===== src/rtl/bram_req_adapter.sv =====
// Request/response adapter in front of a single-port write-first BRAM with credit-based read flow control.
// Define BRAM_REQ_ADAPTER_PIPELINED_EN for a BRAM with an output register (read latency 2 instead of 1).
module bram_req_adapter #(
   parameter int ADDR_WIDTH = 10,
   parameter int DATA_WIDTH = 32,
   parameter int RESP_DEPTH = 4
) (
   input  logic                  clk,
   input  logic                  rst_n,
   input  logic                  req_valid,
   output logic                  req_ready,
   input  logic                  req_write,
   input  logic [ADDR_WIDTH-1:0] req_addr,
   input  logic [DATA_WIDTH-1:0] req_data,
   output logic                  resp_valid,
   input  logic                  resp_ready,
   output logic [DATA_WIDTH-1:0] resp_data,
   output logic                  bram_en,
   output logic                  bram_we,
   output logic [ADDR_WIDTH-1:0] bram_addr,
   output logic [DATA_WIDTH-1:0] bram_di,
   input  logic [DATA_WIDTH-1:0] bram_do
);

`ifdef BRAM_REQ_ADAPTER_PIPELINED_EN
   localparam int LAT = 2;
`else
   localparam int LAT = 1;
`endif
   localparam int PTR_W = $clog2(RESP_DEPTH);
   localparam int CNT_W = PTR_W + 1;

   logic                  fire;
   logic                  rd_fire;
   logic                  push;
   logic                  pop;
   logic [LAT-1:0]        vld_pipe;
   logic [CNT_W-1:0]      inflight;
   logic [CNT_W:0]        credits_used;
   logic [CNT_W-1:0]      fifo_count;
   logic [PTR_W-1:0]      wr_ptr;
   logic [PTR_W-1:0]      rd_ptr;
   logic [DATA_WIDTH-1:0] mem [RESP_DEPTH];

   assign fire      = req_valid & req_ready;
   assign rd_fire   = fire & ~req_write;
   assign bram_en   = fire;
   assign bram_we   = fire & req_write;
   assign bram_addr = req_addr;
   assign bram_di   = req_data;

   always_comb begin
      inflight = '0;
      for (int i = 0; i < LAT; i++) inflight = inflight + CNT_W'(vld_pipe[i]);
   end

   // Every read holds a FIFO slot from issue until pop, so the FIFO can never overflow.
   // Only registered state feeds this: a same-cycle pop frees its slot one cycle later.
   assign credits_used = {1'b0, fifo_count} + {1'b0, inflight};
   assign req_ready    = credits_used < (CNT_W+1)'(RESP_DEPTH);

   assign push       = vld_pipe[LAT-1];
   assign resp_valid = (fifo_count != '0);
   assign pop        = resp_valid & resp_ready;
   assign resp_data  = mem[rd_ptr];

   always_ff @(posedge clk or negedge rst_n) begin
      if (!rst_n) begin
         vld_pipe <= '0;
      end else begin
         vld_pipe[0] <= rd_fire;
         for (int i = 1; i < LAT; i++) vld_pipe[i] <= vld_pipe[i-1];
      end
   end

   always_ff @(posedge clk or negedge rst_n) begin
      if (!rst_n) begin
         fifo_count <= '0;
         wr_ptr     <= '0;
         rd_ptr     <= '0;
      end else begin
         if (push) wr_ptr <= wr_ptr + 1'b1;
         if (pop)  rd_ptr <= rd_ptr + 1'b1;
         case ({push, pop})
            2'b10:   fifo_count <= fifo_count + 1'b1;
            2'b01:   fifo_count <= fifo_count - 1'b1;
            default: fifo_count <= fifo_count;
         endcase
      end
   end

   // Response storage is deliberately left out of reset.
   always_ff @(posedge clk) begin
      if (push) mem[wr_ptr] <= bram_do;
   end

`ifndef SYNTHESIS
   always_ff @(posedge clk) begin
      if (rst_n) assert (!(push && !pop && fifo_count == CNT_W'(RESP_DEPTH)));
   end
`endif

endmodule


===== config.mk =====
export PLATFORM = asap7
export DESIGN_NAME = bram_req_adapter
export DESIGN_NICKNAME = d
export VERILOG_FILES = /design/src/rtl/bram_req_adapter.sv
export SDC_FILE = /design/constraint.sdc
export NUM_CORES = 1
export LEC_CHECK = 0
export BUFFER_PORTS_ARGS = -buffer_cell BUFx2_ASAP7_75t_R
export CAP_MARGIN = 20
export CORE_ASPECT_RATIO = 0.75
export CORE_UTILIZATION = 50
export CORNER = TC
export DETAILED_ROUTE_END_ITERATION = 8
export GPL_TIMING_DRIVEN = 0
export PLACE_DENSITY = 0.75
export REMOVE_ABC_BUFFERS = 1
export SYNTH_ARGS = -nofsm -noshare
export SYNTH_HDL_FRONTEND = slang
export SYNTH_SLANG_ARGS = --single-unit

===== constraint.sdc =====
# times in ps, capacitances in fF
create_clock -name clk -period 320 [get_ports clk]
set_input_delay 64 -clock clk [delete_from_list [all_inputs] [get_ports clk]]
set_output_delay 64 -clock clk [all_outputs]
set_load 10 [all_outputs]

===== asap7_excerpts/config.mk =====
# From asap7/config.mk (excerpt)
# A value set with ?= is a default, which the design's own settings replace.
export DONT_USE_CELLS          = *x1p*_ASAP7* *xp*_ASAP7*
export DONT_USE_CELLS          += SDF* ICG*
export IO_PLACER_H             ?= M4
export IO_PLACER_V             ?= M5
export PLACE_DENSITY ?= 0.60
export MIN_ROUTING_LAYER       ?= M2
export MIN_CLK_ROUTING_LAYER   ?= M4
export MAX_ROUTING_LAYER       ?= M7

===== asap7_excerpts/tech.lef =====
# From asap7/lef/asap7_tech_1x_201209.lef (excerpt)
LAYER M1
  TYPE ROUTING ;
  DIRECTION VERTICAL ;
  PITCH 0.036 ;
  WIDTH 0.018 ;
END M1
LAYER M2
  TYPE ROUTING ;
  DIRECTION HORIZONTAL ;
  WIDTH 0.018 ;
  PITCH 0.045 0.036 ;
END M2
LAYER M3
  TYPE ROUTING ;
  DIRECTION VERTICAL ;
  PITCH 0.036 ;
  WIDTH 0.018 ;
END M3
LAYER M4
  TYPE ROUTING ;
  DIRECTION HORIZONTAL ;
  PITCH 0.048 ;
  WIDTH 0.024 ;
END M4
LAYER M5
  TYPE ROUTING ;
  DIRECTION VERTICAL ;
  PITCH 0.048 ;
  WIDTH 0.024 ;
END M5
LAYER M6
  TYPE ROUTING ;
  DIRECTION HORIZONTAL ;
  PITCH 0.064 ;
  WIDTH 0.032 ;
END M6
LAYER M7
  TYPE ROUTING ;
  DIRECTION VERTICAL ;
  PITCH 0.064 ;
  WIDTH 0.032 ;
  TYPE ROUTING ;
  DIRECTION VERTICAL ;
END M7
# From asap7/lef/asap7sc7p5t_28_R_1x_220121a.lef (excerpt)
SITE asap7sc7p5t
  CLASS CORE ;
  SIZE 0.054 BY 0.270 ;
END asap7sc7p5t

===== asap7_excerpts/setRC.tcl =====
# From asap7/setRC.tcl (excerpt)
# Resistance in kohm and capacitance in fF, per um of wire. Final timing uses extracted values instead.
set_layer_rc -layer M2 -resistance 4.62311E-02 -capacitance 1.84542E-01
set_layer_rc -layer M3 -resistance 3.63251E-02 -capacitance 1.53955E-01
set_layer_rc -layer M4 -resistance 2.03083E-02 -capacitance 1.89434E-01
set_layer_rc -layer M5 -resistance 1.93005E-02 -capacitance 1.71593E-01
set_layer_rc -layer M6 -resistance 1.18619E-02 -capacitance 1.76146E-01
set_layer_rc -layer M7 -resistance 1.25311E-02 -capacitance 1.47030E-01
set_wire_rc -signal -resistance 3.23151E-02 -capacitance 1.73323E-01
set_wire_rc -clock -resistance 5.13971E-02 -capacitance 1.44549E-01

===== asap7_excerpts/cells.lib =====
/* Excerpt of the cell library that the flow read, with its values unchanged. It holds, for a
   selection of cell families, the type with the most instances after synthesis of run 1. It also
   covers part of the worst setup path after synthesis of run 1. Some of that path's arcs have their
   delay table, with only the index points near the path's slews and loads. Further tables are
   examples, with their first few index points only. Units and nominal conditions, the same in each
   file, are given once. Other cells, attributes and tables are omitted. */
/* asap7/lib/NLDM/asap7sc7p5t_AO_RVT_TT_nldm_211120.lib.gz */
library (asap7sc7p5t_AO_RVT_TT_nldm_211120) {
  delay_model : table_lookup;
  capacitive_load_unit (1,ff);
  leakage_power_unit : "1pW";
  time_unit : "1ps";
  voltage_unit : "1V";
  nom_temperature : 25;
  nom_voltage : 0.7;
  operating_conditions (PVT_0P7V_25C) {
    process : 1;
    temperature : 25;
    voltage : 0.7;
  }
  cell (AO21x1_ASAP7_75t_R) {
    area : 0.08748;
    leakage_power () {
      value : 121.333;
    }
    pin (Y) {
      direction : output;
      function : "(A1 * A2) + (B)";
      max_capacitance : 46.08;
    }
    pin (A1) {
      direction : input;
      capacitance : 0.556025;
      rise_capacitance : 0.556025;
      fall_capacitance : 0.547479;
    }
    pin (A2) {
      direction : input;
      capacitance : 0.57002;
      rise_capacitance : 0.57002;
      fall_capacitance : 0.56961;
    }
    pin (B) {
      direction : input;
      capacitance : 0.570737;
      rise_capacitance : 0.56451;
      fall_capacitance : 0.570737;
    }
  }
}
/* asap7/lib/NLDM/asap7sc7p5t_INVBUF_RVT_TT_nldm_220122.lib.gz */
library (asap7sc7p5t_INVBUF_RVT_TT_nldm_211120) {
  lu_table_template (delay_template_7x7_x1) {
    variable_1 : input_net_transition;
    variable_2 : total_output_net_capacitance;
  }
  cell (BUFx2_ASAP7_75t_R) {
    area : 0.0729;
    leakage_power () {
      value : 136.426;
    }
    pin (Y) {
      direction : output;
      function : "A";
      max_capacitance : 92.16;
      timing () {
        related_pin : "A";
        timing_sense : positive_unate;
        timing_type : combinational;
        cell_rise (delay_template_7x7_x1) {
          index_1 ("5, 10, 20");
          index_2 ("5.76, 11.52, 23.04");
          values ( \
            "26.5415, 38.1179, 60.9729", \
            "28.3809, 39.8884, 62.7182", \
            "31.5351, 43.0399, 65.9169" \
          );
        }
      }
    }
    pin (A) {
      direction : input;
      capacitance : 0.534279;
      rise_capacitance : 0.534279;
      fall_capacitance : 0.53423;
    }
  }
  cell (INVx1_ASAP7_75t_R) {
    area : 0.04374;
    leakage_power () {
      value : 51.1588;
    }
    pin (Y) {
      direction : output;
      function : "!A";
      max_capacitance : 46.08;
    }
    pin (A) {
      direction : input;
      capacitance : 0.619928;
      rise_capacitance : 0.619928;
      fall_capacitance : 0.619647;
    }
  }
}
/* asap7/lib/NLDM/asap7sc7p5t_SEQ_RVT_TT_nldm_220123.lib */
library (asap7sc7p5t_SEQ_RVT_TT_nldm_220123) {
  lu_table_template (delay_template_7x7) {
    variable_1 : input_net_transition;
    variable_2 : total_output_net_capacitance;
  }
  power_lut_template (passive_power_template_7x1) {
    variable_1 : input_transition_time;
  }
  cell (DFFASRHQNx1_ASAP7_75t_R) {
    area : 0.37908;
    pin (QN) {
      direction : output;
      function : "IQN";
      max_capacitance : 46.08;
      timing () {
        related_pin : "CLK";
        timing_sense : non_unate;
        timing_type : rising_edge;
        cell_rise (delay_template_7x7) {
          index_1 ("5, 10");
          index_2 ("0.72, 1.44, 2.88");
          values ( \
            "51.286, 56.4726, 65.0016", \
            "53.0107, 58.1956, 66.7304" \
          );
        }
      }
    }
    pin (CLK) {
      direction : input;
      capacitance : 0.462899;
      rise_capacitance : 0.462899;
      fall_capacitance : 0.461096;
    }
    pin (D) {
      direction : input;
      capacitance : 0.561679;
      rise_capacitance : 0.561679;
      fall_capacitance : 0.558755;
    }
    pin (RESETN) {
      direction : input;
      capacitance : 0.73979;
      rise_capacitance : 0.73979;
      fall_capacitance : 0.737324;
    }
    pin (SETN) {
      direction : input;
      capacitance : 1.07945;
      rise_capacitance : 1.07724;
      fall_capacitance : 1.07945;
    }
    ff (IQN,IQNN) {
      clear : "!SETN";
      clocked_on : "CLK";
      next_state : "!D";
      preset : "!RESETN";
    }
  }
  cell (DFFHQNx1_ASAP7_75t_R) {
    area : 0.2916;
    leakage_power () {
      value : 229.737;
    }
    pin (QN) {
      direction : output;
      function : "IQN";
      max_capacitance : 46.08;
    }
    pin (CLK) {
      direction : input;
      capacitance : 0.474736;
      rise_capacitance : 0.474467;
      fall_capacitance : 0.474736;
      internal_power () {
        when : "(!D * !QN)";
        fall_power (passive_power_template_7x1) {
          index_1 ("5, 10");
          values ( \
            "0.573837, 0.570405" \
          );
        }
      }
    }
    pin (D) {
      direction : input;
      capacitance : 0.558822;
      rise_capacitance : 0.558822;
      fall_capacitance : 0.555706;
    }
    ff (IQN,IQNN) {
      clocked_on : "CLK";
      next_state : "!D";
    }
  }
}
/* asap7/lib/NLDM/asap7sc7p5t_SIMPLE_RVT_TT_nldm_211120.lib.gz */
library (asap7sc7p5t_SIMPLE_RVT_TT_nldm_211120) {
  lu_table_template (delay_template_7x7_x1) {
    variable_1 : input_net_transition;
    variable_2 : total_output_net_capacitance;
  }
  cell (AND2x2_ASAP7_75t_R) {
    area : 0.08748;
    pin (Y) {
      direction : output;
      function : "(A * B)";
      max_capacitance : 92.16;
      timing () {
        related_pin : "B";
        timing_sense : positive_unate;
        timing_type : combinational;
        cell_rise (delay_template_7x7_x1) {
          index_1 ("40, 80, 160");
          index_2 ("2.88, 5.76, 11.52");
          values ( \
            "32.8519, 39.2134, 50.9233", \
            "39.6315, 46.0417, 57.8838", \
            "48.6958, 55.1477, 66.9493" \
          );
        }
      }
    }
    pin (A) {
      direction : input;
      capacitance : 0.483326;
      rise_capacitance : 0.483326;
      fall_capacitance : 0.470103;
    }
    pin (B) {
      direction : input;
      capacitance : 0.526322;
      rise_capacitance : 0.526025;
      fall_capacitance : 0.526322;
    }
  }
  cell (AND3x1_ASAP7_75t_R) {
    area : 0.08748;
    pin (Y) {
      direction : output;
      function : "(A * B * C)";
      max_capacitance : 46.08;
      timing () {
        related_pin : "C";
        timing_sense : positive_unate;
        timing_type : combinational;
        cell_rise (delay_template_7x7_x1) {
          index_1 ("10, 20");
          index_2 ("5.76, 11.52");
          values ( \
            "46.3021, 69.1707", \
            "48.0218, 70.8849" \
          );
        }
      }
    }
    pin (A) {
      direction : input;
      capacitance : 0.589755;
      rise_capacitance : 0.589102;
      fall_capacitance : 0.589755;
    }
    pin (B) {
      direction : input;
      capacitance : 0.553015;
      rise_capacitance : 0.553015;
      fall_capacitance : 0.541101;
    }
    pin (C) {
      direction : input;
      capacitance : 0.55229;
      rise_capacitance : 0.55229;
      fall_capacitance : 0.539277;
    }
  }
  cell (NOR2x1_ASAP7_75t_R) {
    area : 0.08748;
    leakage_power () {
      value : 82.0628;
    }
    pin (Y) {
      direction : output;
      function : "(!A * !B)";
      max_capacitance : 46.08;
    }
    pin (A) {
      direction : input;
      capacitance : 1.00136;
      rise_capacitance : 0.963743;
      fall_capacitance : 1.00136;
    }
    pin (B) {
      direction : input;
      capacitance : 1.01718;
      rise_capacitance : 1.01718;
      fall_capacitance : 1.01471;
    }
  }
  cell (OR3x1_ASAP7_75t_R) {
    area : 0.08748;
    pin (Y) {
      direction : output;
      function : "(A) + (B) + (C)";
      max_capacitance : 46.08;
      timing () {
        related_pin : "B";
        timing_sense : positive_unate;
        timing_type : combinational;
        cell_rise (delay_template_7x7_x1) {
          index_1 ("20, 40");
          index_2 ("0.72, 1.44");
          values ( \
            "18.5964, 21.6863", \
            "22.7478, 25.8686" \
          );
        }
      }
    }
    pin (A) {
      direction : input;
      capacitance : 0.591509;
      rise_capacitance : 0.591509;
      fall_capacitance : 0.589412;
    }
    pin (B) {
      direction : input;
      capacitance : 0.553062;
      rise_capacitance : 0.541743;
      fall_capacitance : 0.553062;
    }
    pin (C) {
      direction : input;
      capacitance : 0.553348;
      rise_capacitance : 0.540973;
      fall_capacitance : 0.553348;
    }
  }
}

## Cells and area after synthesis of run 1, for the excerpt's cell types

Instances and area:

| library cell | number | total area (µm²) |
|---|---|---|
| AO21x1 | 158 | 13.822 |
| INVx1 | 134 | 5.861 |
| DFFHQNx1 | 128 | 37.325 |
| BUFx2 | 84 | 6.124 |
| NOR2x1 | 65 | 5.686 |
| AND3x1 | 38 | 3.324 |
| DFFASRHQNx1 | 8 | 3.033 |
| AND2x2 | 6 | 0.525 |
| OR3x1 | 3 | 0.262 |
| other types (23) | 210 | 22.439 |
| total | 834 | 98.400 |

## Cell delays on the worst setup path before layout of run 1

OpenSTA, ideal clock, no wires.

| start of the path | value |
|---|---|
| path kind | register -> output |
| clock arrival at the launching flip-flop | 0.0 ps |

Arc by arc:

| library cell | arc | edge in and out | slew at the input (ps) | output load (fF) | cell delay (ps) | arrival at the output (ps) |
|---|---|---|---|---|---|---|
| DFFASRHQNx1 | CLK -> QN | rise -> rise | 0.0 | 0.53 | 48.2 | 48.2 |
| BUFx2 | A -> Y | rise -> rise | 17.2 | 6.07 | 31.3 | 79.5 |
| OR3x1 | B -> Y | rise -> rise | 30.3 | 1.08 | 22.3 | 101.8 |
| AND3x1 | C -> Y | rise -> rise | 13.2 | 11.05 | 67.9 | 169.6 |
| AND2x2 | B -> Y | rise -> rise | 100.3 | 10.00 | 57.1 | 226.7 |

| at the end point | value |
|---|---|
| arrival | 226.7 ps |
| data required time | 256.0 ps |
| path slack | 29.3 ps |

==> run_results.csv, run 1 <==
group,metric,value,unit
pwr,peakVddDrop,16500,uV
cts,clockBufferDepth,2,
cts,h-tree-depth,4,
final_layout,nNetsFinal,964,
synth,ys_seq_area_share,41.0,%
final_layout,final_common_cell,"AO21x1",
cts,clk_pin_slew,15,ps
sta,min_period_over_period,120,%
placed_design,gp_congestion,0.520,
pwr,p_leak,0.102,uW
detailed_routing,drc_errors,0,
floorplanning,initial_utilization,51.3,%
detailed_routing,drt_iter0_drc,160,
final_layout,syn_to_final_growth,16.9,%
synth,synth.avg_cell_area,0.118,sq um
critical_path,crit_required,256,ps
synth,ys_ff_latch,136,
floorplanning,rows,44,
cts,numCtsBuffers,17,
detailed_routing,dr_wl_m4,298,microns
placed_design,dp.cells,913,
global_routing,grt_usage,10.4,%
synth,ys_types,32,
final_layout,num-fill-cells,990,
outcome,outcome,"complete, but fails checks",
final_layout,drive_gt1_share,29.4,%
synth,synthCells,834,
detailed_routing,drt_pass1_iterations,4,
sta,worst_pin_slew,143,ps
flow_run,cap_violations,0,
final_layout,multi_input_area,44.1,sq um
sta,fmax,2600,MHz
critical_path,worst_setup_path_start_kind,"register",
sta,slew_viol_final,0,
final_layout,fin_cells,984,
critical_path,arrival,320,ps
critical_path,critical_path_class,"register to primary output",
sta,finalWorstSetupSlack,-64.4,ps
global_routing,grt-ovfl-total,0,
floorplanning,die_h,14.1,microns
final_layout,n_antenna_cell,0,
pwr,pwr_density_cell,32300,nW/um^2
detailed_routing,antenna_left,0,
final_layout,design_area,115,sq um
sta,finalSetupViolCount,33,
sta,fin_crit,384,ps
cts,cts-root-buf,"BUFx4",
detailed_routing,avgRoutedWirePerCell,2.24,microns
critical_path,crit_fanout,16,
floorplanning,die-area,257,sq um
sta,rsz0062_at_grt,"yes",
global_routing,grt_max_degree,36,
floorplanning,core,192,sq um
synth,syn-cell-area,98.4,sq um
placed_design,dpl_cell_area,101,sq um
sta,max_slew_margin,55.5,%
outcome,violations,"negative setup slack",
global_routing,grt_pass1_vias,6481,
detailed_routing,wl,2210,microns
synth,yosysWarnings,1,
min_path,hold_class,"primary input to register",
critical_path,end_kind,"primary output",
cts,clk_latency,84,ps
global_routing,grt_pass1_wl,3330,microns
detailed_routing,m3_length,916,microns
detailed_routing,wirelength_m2,835,microns
sta,finClkSkew,5.53,ps
sta,finalHoldViolations,0,
placed_design,port_buffers,72,
floorplanning,ioPinCount,157,
detailed_routing,vias,7167,
placed_design,dp.final_hpwl,1320,microns
cts,cts_tree,"built",
floorplanning,fp.dieW,18.2,microns
final_layout,seq_area,40.4,sq um
detailed_routing,viasPerCell,7.28,
cts,cts.sinks,136,
final_layout,final_cell_mix,"158 x AO21x1, 133 x INVx1, 128 x DFFHQNx1",
## where the power goes
group / total, uW / leakage, uW / switching [uW] / internal [uW]
clock network: 473 / 0.00664 / 190 / 284
logic: 2130 / 0.0644 / 1130 / 1000
registers: 1110 / 0.0307 / 160 / 950
## worst paths after layout
check / startpoint / to / slack, ps / cells past startpoint
max: rd_ptr[0]$_DFFE_PN0P_ / resp_data[28] / -64 / 7
min: req_write / push$_DFF_PN0_ / 4 / 3
max reg2reg: push$_DFF_PN0_ / mem[2][0]$_DFFE_PP_ / 3 / 6
min reg2reg: mem[1][5]$_DFFE_PP_ / mem[1][5]$_DFFE_PP_ / 52 / 1
max in group asynchronous: rst_n / wr_ptr[0]$_DFFE_PN0P_ / 293 / 3
min in group asynchronous: rst_n / fifo_count[2]$_DFFE_PN0P_ / 6 / 3
## logic make-up after synthesis
family | share of synthesized area [%]
buffers and inverters | 15.3
AO/OA/AOI/OAI | 22.2
AND/OR/NAND/NOR | 20.7
flip-flops | 41.0
XOR/XNOR | 0.815
other | 0.0445
## layout make-up
class / count / share of cell area [%]
clock buffers: 29 / 4.07
clock inverters: 1 / 0.0634
inverters: 136 / 5.27
multi-input cells: 453 / 38.4
flip-flops and latches: 136 / 35.1
well taps: 88 / 2.23
tie cells: 8 / 0.304
repair buffers: 132 / 14.6
repair inverters: 1 / 0.0507
## synth_stat cells
cell type | instances | area share [%]
XOR2x2 | 1 | 0.16
AND3x1 | 38 | 3.4
AO21x1 | 158 | 14
OR2x2 | 1 | 0.089
OR4x1 | 32 | 3.3
XNOR2x2 | 4 | 0.65
AND4x1 | 33 | 3.4
INVx3 | 1 | 0.074
BUFx2 | 84 | 6.2
NAND2x2 | 1 | 0.15
NOR2x1 | 65 | 5.8
DFFASRHQNx1 | 8 | 3.1
NOR2x2 | 1 | 0.15
BUFx3 | 14 | 1.2
INVx1 | 134 | 6.0
BUFx4f | 2 | 0.24
OAI21x1 | 3 | 0.36
AO221x1 | 1 | 0.15
OA211x2 | 32 | 3.8
AO31x2 | 1 | 0.24
OR3x2 | 1 | 0.10
OR3x1 | 3 | 0.27
TIEHIx1 | 1 | 0.044
BUFx6f | 10 | 1.5
AND2x2 | 6 | 0.53
NOR3x2 | 1 | 0.30
INVx4 | 1 | 0.089
DFFHQNx1 | 128 | 38
NAND2x1 | 34 | 3.0
OA21x2 | 31 | 3.2
AOI21x1 | 3 | 0.36
NAND3x1 | 1 | 0.16
## per-layer routing
layer | share of wire (%) | GRT usage [%] | vias up
M1 | - | - | 2798
M2 | 38 | 23.5 | 3722
M3 | 42 | 18.0 | 460
M4 | 14 | 5.10 | 123
M5 | 4.3 | 3.13 | 58
M6 | 2.7 | 2.99 | 6
M7 | 0 | 0 | -
## timing repair
| action | CTS | global route |
|---|---|---|
| setup buffers | 26 | 6 |
| endpoints found under the setup margin | 132 | 35 |
| gates resized for setup | 131 | 21 |
| hold buffers | 2 | 1 |
| gates cloned | 8 | 0 |
| pin swaps | 4 | 12 |
| hold endpoints to repair | 8 | 1 |
## state kept, by name, summed over array words and instances, names as in the netlist
| name | flops |
|---|---|
| fifo_count | 3 |
| wr_ptr | 2 |
| push | 1 |
| rd_ptr | 2 |
| mem | 128 |
## per-stage QoR
step	hold WS [ps]	utilization, %	setup slack, ps	power [uW]	setup TNS (ps)
final	4.25	60.0	-64.4	3720	-1886
after global routing	0.510	60.0	-74.1	3830	-2212
after CTS	1.05	59.1	-59.0	3670	-1720
after detailed placement	52.4	52.9	-247	2870	-13376
after global placement	51.7	50.8	-460	2580	-54785
after floorplan	42.8	-	-367	2380	-36990
## critical path, cell delays in order (launching register included)
cell and delay, ps:
DFFASRHQNx1 64, BUFx3 28, BUFx12f 21, BUFx12f 22, NAND2x1 10, OA211x2 35, AO21x1 25, BUFx6f 24
Note: power is estimated with default switching activity, not from simulation.
==> run 2: changes to the inputs <==
- BUFFER_PORTS_ARGS: -buffer_cell BUFx2_ASAP7_75t_R -> -buffer_cell BUFx3_ASAP7_75t_R
- CTS_CLUSTER_SIZE: default -> 10
- PLACE_DENSITY: 0.75 -> 0.86
==> run 2 against run 1 <==
The run still ends with negative setup slack unresolved. Hold slack gained 0.55 ps. Largest power group unchanged. Critical path type unchanged. Cell count rose by 3.3%. Via count rose by 5.1%. Die area unchanged.
==> run_results.csv, run 2 (same netlist as run 1, synthesis figures left out) <==
group,metric,value,unit
flow_run,cap_violations,0,
floorplanning,core,192,sq um
pwr,p_leak,0.110,uW
cts,clk_pin_slew,17,ps
cts,clockBufferDepth,2,
sta,finalWorstSetupSlack,-74.5,ps
floorplanning,ioPinCount,157,
floorplanning,die_h,14.1,microns
detailed_routing,drt_iter0_drc,209,
final_layout,final_cell_mix,"158 x AO21x1, 133 x INVx1, 128 x DFFHQNx1",
final_layout,nNetsFinal,994,
sta,finClkSkew,6.02,ps
cts,numCtsBuffers,17,
critical_path,worst_setup_path_start_kind,"register",
sta,min_period_over_period,123,%
outcome,violations,"negative setup slack",
placed_design,gp_congestion,0.527,
global_routing,grt_pass1_wl,3450,microns
final_layout,largest_reg_flops,128,
detailed_routing,drt_pass1_iterations,4,
final_layout,top_regs,"mem x128, fifo_count x3",
detailed_routing,avgRoutedWirePerCell,2.26,microns
final_layout,largest-register,"mem",
critical_path,crit_required,256,ps
final_layout,design_area,120,sq um
sta,slew_viol_final,0,
critical_path,end_kind,"primary output",
sta,rsz0062_at_grt,"yes",
global_routing,grt_max_degree,37,
global_routing,grt-ovfl-total,0,
cts,h-tree-depth,4,
placed_design,port_buffers,72,
floorplanning,die-area,257,sq um
floorplanning,fp.dieW,18.2,microns
sta,max_slew_margin,56.5,%
cts,clk_latency,85,ps
final_layout,n_antenna_cell,0,
outcome,outcome,"complete, but fails checks",
sta,finalSetupViolCount,32,
final_layout,final_core_util,62.8,%
detailed_routing,wl,2300,microns
detailed_routing,drc_errors,0,
pwr,peakVddDrop,20200,uV
sta,fmax,2530,MHz
cts,cts-root-buf,"BUFx4",
critical_path,crit_fanout,8,
floorplanning,initial_utilization,51.3,%
cts,cts_tree,"built",
final_layout,syn_to_final_growth,22.4,%
placed_design,dp.final_hpwl,1350,microns
global_routing,grt_pass1_vias,6641,
floorplanning,rows,44,
critical_path,critical_path_class,"register to primary output",
placed_design,dpl_cell_area,102,sq um
critical_path,arrival,331,ps
pwr,pwr_density_cell,32700,nW/um^2
final_layout,drive_gt1_share,31.5,%
sta,finalHoldViolations,0,
sta,fin_crit,395,ps
cts,cts.sinks,136,
detailed_routing,viasPerCell,7.41,
global_routing,grt_usage,10.8,%
final_layout,final_common_cell,"AO21x1",
detailed_routing,vias,7533,
min_path,hold_class,"primary input to register",
detailed_routing,antenna_left,0,
sta,worst_pin_slew,139,ps
==> run 2: per-layer routing <==
layer  up-vias  wire, microns  GRT usage, %
M1        2861              -             -
M2        3947            792          23.7
M3         527           1030          19.4
M4         126            319          4.93
M5          58             86          3.17
M6          14             66          3.14
M7           -              1             0
==> run 2: metrics by stage <==
stage          std cells  hold slack, ps  total power [uW]  worst slack, ps  TNS, ps
2_1_floorplan        731            42.8              2380             -367   -36990
3_3_place_gp         891            51.6              2620             -455   -54352
3_5_place_dp         911            52.3              2930             -241   -13251
4_1_cts              980           0.370              3890            -67.8    -1958
5_1_grt             1016           0.668              4050            -84.6    -2424
6_report            1016            4.80              3950            -74.5    -2077
==> run 2: final timing paths <==
kind / startpoint / to / slack (ps) / depth (start not counted)
min in group asynchronous: rst_n / fifo_count[0]$_DFFE_PN0P_ / 18 / 4
max in group asynchronous: rst_n / wr_ptr[0]$_DFFE_PN0P_ / 280 / 4
setup / recovery: rd_ptr[0]$_DFFE_PN0P_ / resp_data[20] / -75 / 7
hold / removal: bram_do[25] / mem[3][25]$_DFFE_PP_ / 5 / 2
hold reg to reg: mem[1][5]$_DFFE_PP_ / mem[1][5]$_DFFE_PP_ / 52 / 1
setup reg to reg: wr_ptr[0]$_DFFE_PN0P_ / mem[0][27]$_DFFE_PP_ / 11 / 5
==> run 2: critical path, stage by stage (launching register included) <==
cell         delay (ps)
DFFASRHQNx1          68
BUFx3                32
BUFx12f              22
BUFx12f              20
NAND2x2               9
OA211x2              37
AO21x1               27
BUFx6f               25
==> run 2: report_power, final <==
part           leakage, uW  total [uW]  internal (uW)  switching [uW]
clock               0.0108         673            461             211
sequential          0.0307        1110            949             162
combinational       0.0687        2160           1020            1140
==> run 2: repair_timing <==
action / CTS / global route
setup buffers: 28 / 6
resized for setup: 101 / 20
endpoints found under the hold margin: 9 / 36
pin swaps: 6 / 19
hold buffers: 3 / 29
cloned: 7 / 2
endpoints found under the setup margin: 156 / 116
==> run 2: cell type report <==
class,count,area [sq um]
clock buffers,30,6.93
clock inverters,2,0.204
fillers,861,71.3
inverters,136,6.08
multi-input cells,454,44.2
flip-flops and latches,136,40.4
well taps,88,2.57
tie cells,8,0.350
repair buffers,162,19.8
==> run 3: changes to the inputs <==
- PLACE_DENSITY: 0.86 -> 0.8
==> run 3 against run 2 <==
The run still ends with negative setup slack unresolved. Largest cell class unchanged. Clock-buffer cell count shrank 1. Die area is the same. Routed wire length shrank 0.92%. Non-clock buffer count shrank 6. First-iteration DRC count shrank 1.4%. Fmax grew 3.2%. Critical endpoint is now resp_data[12]. Combinational power is essentially flat. Design area shrank 1.5%. Critical path depth is the same.
==> run_results.csv, run 3 (same netlist as run 1, synthesis figures left out) <==
group,metric,value,unit
outcome,outcome,"complete, but fails checks",
global_routing,grt_max_degree,36,
sta,fin_crit,382,ps
critical_path,worst_setup_path_start_kind,"register",
floorplanning,fp.dieW,18.2,microns
detailed_routing,drc_errors,0,
critical_path,rr_startpoint,"push$_DFF_PN0_",
outcome,violations,"negative setup slack",
min_path,worstHoldStart,"bram_do[21]",
global_routing,grt_pass1_vias,6479,
placed_design,gp_congestion,0.521,
final_layout,final_core_util,61.8,%
final_layout,final_common_cell,"AO21x1",
global_routing,grt_pass1_wl,3370,microns
cts,clockBufferDepth,2,
floorplanning,initial_utilization,51.3,%
sta,min_period_over_period,119,%
final_layout,syn_to_final_growth,20.5,%
flow_run,cap_violations,0,
critical_path,end_kind,"primary output",
sta,worst_pin_slew,153,ps
sta,fmax,2620,MHz
floorplanning,rows,44,
detailed_routing,vias,7298,
cts,cts.sinks,136,
final_layout,largest_reg_flops,128,
sta,finalHoldViolations,0,
detailed_routing,viasPerCell,7.25,
global_routing,grt_usage,10.7,%
cts,h-tree-depth,4,
detailed_routing,wirelength_m2,792,microns
floorplanning,die-area,257,sq um
cts,clk_pin_slew,15,ps
critical_path,r2r_end,"mem[2][0]$_DFFE_PP_",
detailed_routing,drt_iter0_drc,206,
placed_design,dp.cells,913,
final_layout,final_cell_mix,"158 x AO21x1, 133 x INVx1, 128 x DFFHQNx1",
pwr,peakVddDrop,16500,uV
sta,finalWorstSetupSlack,-62.4,ps
critical_path,arrival,318,ps
detailed_routing,avgRoutedWirePerCell,2.26,microns
critical_path,critical_path_class,"register to primary output",
detailed_routing,drt_pass1_iterations,4,
sta,max_slew_margin,52.2,%
final_layout,n_antenna_cell,0,
pwr,p_leak,0.108,uW
critical_path,rrSetupSlack,7,ps
critical_path,crit_required,256,ps
pwr,p_total,3820,uW
final_layout,fin_cells,1007,
cts,cts_tree,"built",
floorplanning,die_h,14.1,microns
final_layout,drive_gt1_share,31.1,%
final_layout,top_regs,"mem x128, fifo_count x3",
sta,rsz0062_at_grt,"yes",
final_layout,nNetsFinal,986,
detailed_routing,m3_length,1010,microns
detailed_routing,dr_wl_m4,324,microns
sta,slew_viol_final,0,
sta,finalSetupViolCount,34,
sta,whs,4.22,ps
critical_path,worstRegToRegCells,5,
sta,finClkSkew,4.33,ps
floorplanning,ioPinCount,157,
cts,numCtsBuffers,17,
placed_design,dp.final_hpwl,1320,microns
pwr,pwr_density_cell,32200,nW/um^2
global_routing,grt-ovfl-total,0,
final_layout,largest-register,"mem",
detailed_routing,antenna_left,0,
min_path,hold_class,"primary input to register",
detailed_routing,wl,2270,microns
cts,clk_latency,83,ps
floorplanning,core,192,sq um
placed_design,port_buffers,72,
critical_path,crit_fanout,7,
min_path,holdPathEnd,"mem[3][21]$_DFFE_PP_",
min_path,holdPathStages,2,
cts,cts-root-buf,"BUFx4",
sta,fin_tns_setup,-1860,ps
[run 3: timing repair]
item,in CTS,in global routing
resized for setup,100,15
setup endpoints to repair,157,51
setup buffers,20,4
cloned,9,2
hold endpoints to repair,9,25
pin swaps,6,13
hold buffers,3,25
[run 3: critical path: stages, from the launching register on]
cell and delay [ps]:
DFFASRHQNx1 63, BUFx3 30, BUFx6f 22, BUFx12f 19
NAND2x2 8, OA211x2 36, AO21x1 27, BUFx6f 25
[run 3: worst max-delay path by stage]
stage               slack, ps  depth (start not counted)                  start              endpoint
floorplan                -367                          3  rd_ptr[0]$_DFFE_PN0P_          resp_data[5]
global placement         -452                          3  wr_ptr[1]$_DFFE_PN0P_  mem[3][13]$_DFFE_PP_
detailed placement       -241                          4  rd_ptr[1]$_DFFE_PN0P_         resp_data[31]
CTS                       -61                          7  rd_ptr[0]$_DFFE_PN0P_          resp_data[4]
global route              -73                          7  rd_ptr[0]$_DFFE_PN0P_          resp_data[4]
finish                    -62                          7  rd_ptr[0]$_DFFE_PN0P_         resp_data[12]
[run 3: layout make-up]
| cell class | count | area [sq um] |
|---|---|---|
| fill | 900 | 73.2 |
| multi-input combinational | 452 | 44.0 |
| sequential | 136 | 40.4 |
| timing repair buffer | 156 | 19.6 |
| inverter | 136 | 6.05 |
| clock buffer | 29 | 5.57 |
| tap | 88 | 2.57 |
| tie | 8 | 0.350 |
| clock inverter | 2 | 0.146 |
[run 3: per-stage QoR]
stage	setup slack [ps]	instance area [sq um]
floorplan	-367	89.7
global placement	-452	98.5
detailed placement	-241	103
CTS	-61.5	115
global route	-72.6	119
finish	-62.4	119
[run 3: report_power, final]
part | switching (uW) | internal, uW | total (uW)
Sequential | 168 | 950 | 1120
Combinational | 1130 | 1010 | 2150
Clock | 200 | 355 | 555
[run 3: routing by layer]
layer,up-vias,global-route usage (%)
M7,-,0
M6,8,2.71
M5,56,3.27
M4,132,4.73
M3,491,19.6
M2,3770,23.3
M1,2841,-
